`src/rtl/udp_tx_arbiter.sv`:
```
// Two-port per-frame UDP transmit arbiter feeding the MAC tx_udp_* interface.
// Port 0 carries controller replies, port 1 the acquisition stream; a stall watchdog aborts hung frames.
module udp_tx_arbiter #(
    parameter int unsigned ROUND_ROBIN = 0,
    parameter int unsigned TIMEOUT     = 1024
) (
    input  logic        clk,
    input  logic        rst,
    input  logic [1:0]  s_hdr_valid,
    output logic [1:0]  s_hdr_ready,
    input  logic [63:0] s_ip_dest_ip,
    input  logic [31:0] s_udp_source_port,
    input  logic [31:0] s_udp_dest_port,
    input  logic [31:0] s_udp_length,
    input  logic [15:0] s_payload_tdata,
    input  logic [1:0]  s_payload_tvalid,
    output logic [1:0]  s_payload_tready,
    input  logic [1:0]  s_payload_tlast,
    input  logic [1:0]  s_payload_tuser,
    output logic        m_hdr_valid,
    input  logic        m_hdr_ready,
    output logic [31:0] m_ip_dest_ip,
    output logic [15:0] m_udp_source_port,
    output logic [15:0] m_udp_dest_port,
    output logic [15:0] m_udp_length,
    output logic [7:0]  m_payload_tdata,
    output logic        m_payload_tvalid,
    input  logic        m_payload_tready,
    output logic        m_payload_tlast,
    output logic        m_payload_tuser,
    output logic [1:0]  grant,
    output logic [15:0] abort_count
);
    localparam int unsigned CW = $clog2(TIMEOUT + 1);

    typedef enum logic [2:0] {StIdle, StHdr, StPayload, StAbort, StDrain} state_t;

    state_t        state;
    logic          sel;
    logic          rr_ptr;
    logic [CW-1:0] idle_cnt;

    logic any_req;
    logic win;
    logic src_valid;
    logic src_last;

    always_comb begin
        any_req   = |s_hdr_valid;
        src_valid = s_payload_tvalid[sel];
        src_last  = s_payload_tlast[sel];
        // rr_ptr names the port that wins the next contested grant
        if (ROUND_ROBIN != 0 && s_hdr_valid == 2'b11) begin
            win = rr_ptr;
        end else begin
            win = ~s_hdr_valid[0];
        end
    end

    always_comb begin
        s_hdr_ready      = '0;
        s_payload_tready = '0;
        m_payload_tdata  = '0;
        m_payload_tvalid = 1'b0;
        m_payload_tlast  = 1'b0;
        m_payload_tuser  = 1'b0;
        if (!rst) begin
            unique case (state)
                StIdle: begin
                    if (any_req) s_hdr_ready[win] = 1'b1;
                end
                StPayload: begin
                    m_payload_tdata       = sel ? s_payload_tdata[15:8] : s_payload_tdata[7:0];
                    m_payload_tvalid      = src_valid;
                    m_payload_tlast       = src_last;
                    m_payload_tuser       = s_payload_tuser[sel];
                    s_payload_tready[sel] = m_payload_tready;
                end
                StAbort: begin
                    m_payload_tvalid = 1'b1;
                    m_payload_tlast  = 1'b1;
                    m_payload_tuser  = 1'b1;
                end
                StDrain: begin
                    s_payload_tready[sel] = 1'b1;
                end
                default: ;
            endcase
        end
    end

    always_ff @(posedge clk or posedge rst) begin
        if (rst) begin
            state             <= StIdle;
            sel               <= 1'b0;
            rr_ptr            <= 1'b0;
            idle_cnt          <= '0;
            grant             <= '0;
            m_hdr_valid       <= 1'b0;
            m_ip_dest_ip      <= '0;
            m_udp_source_port <= '0;
            m_udp_dest_port   <= '0;
            m_udp_length      <= '0;
            abort_count       <= '0;
        end else begin
            unique case (state)
                StIdle: begin
                    if (any_req) begin
                        sel               <= win;
                        rr_ptr            <= ~win;
                        grant             <= win ? 2'b10 : 2'b01;
                        m_ip_dest_ip      <= win ? s_ip_dest_ip[63:32] : s_ip_dest_ip[31:0];
                        m_udp_source_port <= win ? s_udp_source_port[31:16]
                                                 : s_udp_source_port[15:0];
                        m_udp_dest_port   <= win ? s_udp_dest_port[31:16] : s_udp_dest_port[15:0];
                        m_udp_length      <= win ? s_udp_length[31:16] : s_udp_length[15:0];
                        m_hdr_valid       <= 1'b1;
                        state             <= StHdr;
                    end
                end
                StHdr: begin
                    if (m_hdr_ready) begin
                        m_hdr_valid <= 1'b0;
                        idle_cnt    <= '0;
                        state       <= StPayload;
                    end
                end
                StPayload: begin
                    if (src_valid) begin
                        // MAC backpressure is not a source stall
                        idle_cnt <= '0;
                        if (m_payload_tready && src_last) begin
                            grant <= '0;
                            state <= StIdle;
                        end
                    end else if (idle_cnt == CW'(TIMEOUT - 1)) begin
                        idle_cnt <= CW'(TIMEOUT);
                        state    <= StAbort;
                    end else begin
                        idle_cnt <= idle_cnt + CW'(1);
                    end
                end
                StAbort: begin
                    if (m_payload_tready) begin
                        if (abort_count != 16'hFFFF) abort_count <= abort_count + 16'd1;
                        state <= StDrain;
                    end
                end
                StDrain: begin
                    if (src_valid && src_last) begin
                        grant <= '0;
                        state <= StIdle;
                    end
                end
                default: state <= StIdle;
            endcase
        end
    end

endmodule
```
`config.mk`:
```
export PLATFORM = asap7
export DESIGN_NAME = udp_tx_arbiter
export DESIGN_NICKNAME = d
export VERILOG_FILES = /design/src/rtl/udp_tx_arbiter.sv
export SDC_FILE = /design/constraint.sdc
export NUM_CORES = 1
export LEC_CHECK = 0
export ABC_AREA = 0
export BUFFER_PORTS_ARGS = -buffer_cell BUFx2_ASAP7_75t_R
export CORE_MARGIN = 3
export CORE_UTILIZATION = 40
export CORNER = BC
export CTS_BUF_LIST = BUFx16f_ASAP7_75t_R
export CTS_CLUSTER_DIAMETER = 20
export DETAILED_ROUTE_END_ITERATION = 8
export HOLD_SLACK_MARGIN = 8.0
export MAX_ROUTING_LAYER = M5
export PLACE_DENSITY_LB_ADDON = 0.3
export SYNTH_ARGS = -nofsm -noshare
export SYNTH_HDL_FRONTEND = slang
export SYNTH_SLANG_ARGS = --single-unit
export TNS_END_PERCENT = 1
```
`constraint.sdc`:
```
# times in ps, capacitances in fF
create_clock -name clk -period 370 [get_ports clk]
set_input_delay 0 -clock clk [delete_from_list [all_inputs] [get_ports clk]]
set_output_delay 0 -clock clk [all_outputs]
set_load 1 [all_outputs]
```
==> flow_summary_export.csv, run 1 <==
group,metric,value,unit
status,outcome,"finished, violations left",
status,violations,"slew limit",
synth,synthTopCellsByArea,"DFFASRHQNx1 44%, AOI21x1 11%, OA211x2 9.7%, INVx1 8.8%, NAND2x1 7.9%",
finish,drive_gt1_share,58.1,%
sta,relSlewSlack,-7.66,%
detailed_routing,route.m4.wl,457,um
die,initial_core_util,41.4,%
synth,synthArstFlopShare,100,%
detailed_routing,m3_length,1950,um
global_route,grt_pass1_vias,8914,
setup_path,critPathLaunchType,"flop",
placement,dpl.cell_count,1244,
sta,finalHoldViolCount,0,
detailed_routing,first_pass_iters,4,
min_path,hold_path_class,"input port to asynchronous set/reset pin",
clock_network,clock-sinks,114,
power,p_switching,1.18,mW
setup_path,required,401,ps
die,core_area,235,sq um
power,leakage,92.8,nW
placement,place_ws,107,ps
clock_network,cts_root_buf,"BUFx16f",
power,seq_power_share,28.7,%
die,die_x,21.6,um
detailed_routing,topRoutingLayerUsed,"M5",
sta,finalCritPeriodShare,82.7,%
detailed_routing,routed_wirelength,3880,um
finish,seq_area,43.2,sq um
synth,yosys.area.top_type,"DFFASRHQNx1",
power,p_int,2.10,mW
setup_path,slowest_delay,66,ps
detailed_routing,ant_nets,0,
die,dieArea,466,sq um
flow_run,max-cap-violations,0,
sta,tns,0,ps
synth,ys_types,29,
synth,synth-seq-cells,114,
sta,setup_viol,0,
finish,final_nets,1834,
synth,syn_inst,754,
clock_network,tritoncts,"built",
setup_path,cp-end-kind,"flop",
sta,post-route-worst-setup-slack,64.1,ps
clock_network,cts_resized,0,
sta,max_freq,3270,MHz
sta,rsz0062_at_grt,"no",
detailed_routing,routed_via_density,6.08,
setup_path,crit_chain,"AND3x1, OA21x2, OA211x2, BUFx2, AOI21x1, BUFx2",
synth,syn_area,97.3,sq um
sta,tightest_slew,345,ps
finish,multi_input_area,42.2,sq um
finish,num_antenna_cells,0,
sta,skew,5.30,ps
detailed_routing,wl_per_cell,2.19,um
setup_path,crit_type,"flop to flop",
power,p_sw_share,36.0,%
setup_path,critPathMostFrequentCell,"BUFx2",
finish,nFillCells,1042,
power,total_power,3.28,mW
clock_network,h-tree-depth,4,
global_route,grt_util_all_layers,11.2,%
clock_network,path_clk_slew,10,ps
setup_path,cp.arrival,337,ps
detailed_routing,drt_iter0_drc,284,
finish,syn_to_final_growth,72.5,%
setup_path,crit_family,"compound AO/OA/AOI/OAI gates",
global_route,overflow,0,
placement,dp_hpwl,2480,um
die,die_height,21.6,um
die,io_pins,302,
placement,gp_congestion,0.595,
setup_path,slowest_stage,"OA21x2",
synth,synthFlopType,"DFFASRHQNx1",
synth,synth_top_area_share,44.4,%
power,p_per_area,19600,nW/um^2
placement,portBuffers,301,
setup_path,crit_buf_inv,2,
clock_network,cts_buffers,17,
power,share_comb_of_total_power,50.1,%
synth,postSynthAreaPerCell,0.129,sq um
power,clock_power_share,21.2,%
clock_network,cts.path.max_buffers,2,
detailed_routing,drc_errors,0,
detailed_routing,vias,10800,
synth,seq_area_frac_synth,44.4,%
die,rows,56,
synth,yosysWarnings,1,
detailed_routing,m2_length,1140,um
global_route,grt_max_degree,114,
power,max-vdd-ir-drop,8100,uV
setup_path,crit_fanout,82,
global_route,grt_pass1_wl,4980,um
finish,final_cells,1771,
clock_network,clock_latency,47,ps
sta,fin_crit,306,ps
sta,drv_slew,36,
==> cells in the final DEF, fill, tap and decap left out, types with 5 or more instances in the layout <==
cell type,count
BUFx2,795
INVx1,195
DFFASRHQNx1,114
TIEHIx1,114
NAND2x1,88
AOI21x1,88
OA211x2,81
AND2x2,21
AO21x1,20
AND3x1,17
BUFx16f,17
OAI21x1,14
OR3x1,14
XNOR2x2,11
OR4x1,10
OA21x2,8
NOR2x1,8
INVx3,6
BUFx6f,5
==> power groups by stage <==
stage	Combinational, mW	Clock [mW]	Sequential, mW
5_1_grt	1.73	0.716	0.954
3_3_place_gp	1.18	0	0.940
6_report	1.65	0.696	0.943
2_1_floorplan	0.834	0	0.910
3_5_place_dp	1.19	0	0.943
4_1_cts	1.44	0.700	0.936
==> cell usage after synthesis (8+ instances only) <==
cell type,count
INVx1,195
DFFASRHQNx1,114
AOI21x1,88
NAND2x1,88
OA211x2,81
BUFx2,42
AND2x2,21
AO21x1,20
AND3x1,17
OAI21x1,14
OR3x1,14
XNOR2x2,11
OR4x1,10
NOR2x1,8
OA21x2,8
==> area by class of cell <==
cell class / count / area share, %
clock inverters: 15 / 0.686
well taps: 112 / 1.95
repair buffers: 804 / 35.2
clock buffers: 17 / 3.25
inverters: 195 / 5.09
tie cells: 114 / 2.97
multi-input cells: 400 / 25.1
flip-flops and latches: 114 / 25.7
==> metrics by stage <==
stage          hold slack [ps]  instance area (sq um)  util, %
4_1_cts                  -21.0                    151     64.1
3_3_place_gp              27.9                    125     53.2
5_1_grt                   7.62                    168     71.4
2_1_floorplan             13.5                    102        -
3_5_place_dp              28.2                    125     53.2
6_report                  5.66                    168     71.4
==> tightest hold or removal path: stages <==
cell	delay, ps
BUFx2	11
BUFx2	15
BUFx2	15
INVx2	38
==> layer usage <==
metal | GRT usage, % | vias up
M7 | - | -
M6 | - | 0
M5 | 5.64 | 0
M4 | 4.38 | 226
M3 | 16.5 | 768
M2 | 15.9 | 5695
M1 | - | 4081
==> cells by family (layout without fill, tap and decap cells) <==
kind of cell              Yosys count  after routing  share of synthesized area, %
buffers and inverters             239           1031                          12.2
AOI/OAI and AO/OA                 214            214                          25.1
and+or+nand+nor                   175            175                          16.5
DFF                               114            114                          44.4
xor gates and xnor gates           11             11                          1.81
other                               1            114                        0.0450
==> state kept, by name (all words and copies together), names as in the netlist <==
register / flops
m_ip_dest_ip: 32
idle_cnt: 11
abort_count: 16
m_hdr_valid: 1
sel: 1
m_udp_dest_port: 16
m_udp_length: 16
grant: 2
m_udp_source_port: 16
state: 3
==> path summary, 6_finish.rpt <==
kind / depth (start not counted) / to / slack, ps / from
worst max-delay path: 6 / m_ip_dest_ip[16]$_DFFE_PP0P_ / 64 / state[1]$_DFFE_PP0P_
worst min-delay path: 4 / m_ip_dest_ip[20]$_DFFE_PP0P_ / 6 / rst
worst max register to register: 6 / m_ip_dest_ip[16]$_DFFE_PP0P_ / 64 / state[1]$_DFFE_PP0P_
worst min register to register: 1 / idle_cnt[10]$_DFFE_PP0P_ / 38 / idle_cnt[10]$_DFFE_PP0P_
max in group asynchronous: 5 / m_udp_source_port[0]$_DFFE_PP0P_ / 255 / rst
min in group clk: 6 / m_ip_dest_ip[19]$_DFFE_PP0P_ / 7 / s_ip_dest_ip[19]
==> repair_timing <==
item | 4_1_cts | 5_1_grt
endpoints found under the hold margin | 121 | 120
setup endpoints to repair | 0 | 0
setup buffers | 0 | 0
hold buffers | 259 | 236
Note: power is estimated with default switching activity, not from simulation.
==> run 2: changes to the inputs <==
==> constraint.sdc (replaced) <==
# times in ps, capacitances in fF
create_clock -name clk -period 310 [get_ports clk]
set_input_delay 0 -clock clk [delete_from_list [all_inputs] [get_ports clk]]
set_output_delay 0 -clock clk [all_outputs]
set_load 1 [all_outputs]
==> run 2 against run 1 <==
Compared with the run above: the run now ends clean; sequential share of layout area down 0.058 points; register-to-register slack worse by 26 ps; via count up 0.54%; largest power group unchanged.
==> flow_summary_export.csv, run 2 (synthesis gave the netlist of run 1 again) <==
group,metric,value,unit
status,outcome,"complete, no violations",
die,rows,56,
detailed_routing,m3_length,2030,um
finish,layout_commonest_cell,"BUFx2",
placement,dp_hpwl,2500,um
setup_path,slowest_stage,"DFFASRHQNx1",
detailed_routing,wl_per_cell,2.22,um
global_route,grt_pass1_wl,5010,um
clock_network,cts_root_buf,"BUFx16f",
setup_path,r2r_start,"state[1]$_DFFE_PP0P_",
power,max-vdd-ir-drop,9240,uV
finish,largest_reg_flops,32,
sta,rsz0062_at_grt,"no",
clock_network,tritoncts,"built",
die,die_height,21.6,um
detailed_routing,ant_nets,0,
clock_network,postCtsSetupBuffers,0,
power,leakage,93.0,nW
min_path,holdPathEnd,"idle_cnt[3]$_DFFE_PP0P_",
finish,num_antenna_cells,0,
sta,post-route-worst-setup-slack,37.8,ps
placement,place_ws,78.6,ps
detailed_routing,route.m4.wl,436,um
clock_network,clock_latency,46,ps
detailed_routing,routed_wirelength,3940,um
min_path,hp-start,"s_payload_tvalid[0]",
clock_network,cts_buffers,17,
flow_run,max-cap-violations,0,
finish,final_nets,1839,
min_path,hold_depth,5,
detailed_routing,drc_errors,0,
die,core_area,235,sq um
global_route,grt_max_degree,68,
die,die_x,21.6,um
power,total_power,3.90,mW
sta,tns,0,ps
clock_network,path_clk_slew,9,ps
detailed_routing,vias,10800,
sta,finalCritPeriodShare,87.8,%
setup_path,r2r_end,"m_ip_dest_ip[2]$_DFFE_PP0P_",
setup_path,critPathLaunchType,"flop",
die,initial_core_util,41.4,%
global_route,overflow,0,
setup_path,rr_worst_depth,7,
setup_path,crit_type,"flop to flop",
detailed_routing,routed_via_density,6.10,
placement,portBuffers,301,
sta,finalHoldViolCount,0,
min_path,hold_path_class,"input port to flop",
clock_network,cts.path.max_buffers,2,
sta,relSlewSlack,40.5,%
setup_path,crit_buf_inv,3,
setup_path,crit_family,"compound AO/OA/AOI/OAI gates",
global_route,grt_pass1_vias,9126,
sta,setup_viol,0,
sta,fin_crit,272,ps
detailed_routing,first_pass_iters,3,
power,p_per_area,23200,nW/um^2
setup_path,critPathMostFrequentCell,"BUFx2",
detailed_routing,m2_length,1160,um
setup_path,required,340,ps
die,io_pins,302,
sta,drv_slew,0,
setup_path,cp-end-kind,"flop",
die,dieArea,466,sq um
finish,top_register,"m_ip_dest_ip",
setup_path,slowest_delay,63,ps
global_route,grt_util_all_layers,11.3,%
placement,gp_congestion,0.599,
clock_network,h-tree-depth,4,
finish,layout_common_cells,"794 x BUFx2, 195 x INVx1, 114 x DFFASRHQNx1, 114 x TIEHIx1",
clock_network,clock-sinks,114,
sta,max_freq,3670,MHz
sta,tightest_slew,190,ps
sta,skew,4.80,ps
setup_path,crit_chain,"AND3x1, OA21x2, BUFx6f, OA211x2, BUFx2, AOI21x1, BUFx2",
setup_path,cp.arrival,302,ps
setup_path,crit_fanout,33,
finish,syn_to_final_growth,72.9,%
detailed_routing,drt_iter0_drc,261,
setup_path,rrSetupSlack,38,ps
finish,drive_gt1_share,58.2,%
[run 2: changes by cell type in the layout (fill, tap and decap cells not counted)]
cell / before / now
INVx2: 4 / 5
INVx3: 6 / 4
INVx4: 1 / 3
BUFx3: 4 / 11
BUFx6f: 5 / 4
INVx5: 4 / 3
BUFx2: 795 / 794
[run 2: layer usage]
metal  vias up  part of all wire [%]  GRT usage (%)
M1        4091                     -              -
M2        5699                    29           16.0
M3         825                    51           17.1
M4         213                    11           3.97
M5           0                   8.1           5.48
M6           0                     0              -
M7           -                     0              -
[run 2: per-stage QoR]
| step | hold slack [ps] | cell area [sq um] | util, % | cells |
|---|---|---|---|---|
| finish | 13.5 | 168 | 71.5 | 1776 |
| global route | 13.8 | 168 | 71.5 | 1776 |
| CTS | -20.6 | 151 | 64.2 | 1540 |
| detailed placement | 14.4 | 126 | 53.4 | 1250 |
| global placement | 14.8 | 126 | 53.4 | 1250 |
| floorplan | 13.5 | 102 | - | 867 |
[run 2: what timing repair did]
item,4_1_cts,5_1_grt
endpoints found under the setup margin,0,0
hold buffers,258,236
endpoints found under the hold margin,124,87
gates resized for setup,0,0
[run 2: worst max path at each step]
stage                          from  slack (ps)  cells past startpoint                           endpoint
6_report       state[1]$_DFFE_PP0P_          38                      7        m_ip_dest_ip[2]$_DFFE_PP0P_
5_1_grt        state[1]$_DFFE_PP0P_          32                      7  m_udp_source_port[12]$_DFFE_PP0P_
4_1_cts        state[1]$_DFFE_PP0P_          37                      6                     s_hdr_ready[1]
3_5_place_dp   state[1]$_DFFE_PP0P_          79                      5  m_udp_source_port[14]$_DFFE_PP0P_
3_3_place_gp   state[1]$_DFFE_PP0P_          82                      5       m_ip_dest_ip[13]$_DFFE_PP0P_
2_1_floorplan                   rst           9                      2                s_payload_tready[0]
[run 2: layout make-up]
| class | instances | area, sq um |
|---|---|---|
| timing repair buffer | 809 | 59.4 |
| multi-input combinational | 400 | 42.2 |
| inverter | 195 | 8.54 |
| sequential | 114 | 43.2 |
| clock inverter | 15 | 1.14 |
| fill | 1071 | 66.9 |
| tie | 114 | 4.99 |
| tap | 112 | 3.27 |
| clock buffer | 17 | 5.45 |
[run 2: tightest hold or removal path, stage by stage]
cell and delay, ps:
BUFx2 11, AND2x2 14, AOI21x1 15, NAND3x2 19, OAI22x1 8
[run 2: power by group]
group / internal (mW) / switching [mW] / leakage, nW
registers: 0.903 / 0.223 / 13.6
clock network: 0.522 / 0.303 / 6.33
logic: 1.06 / 0.890 / 73.0
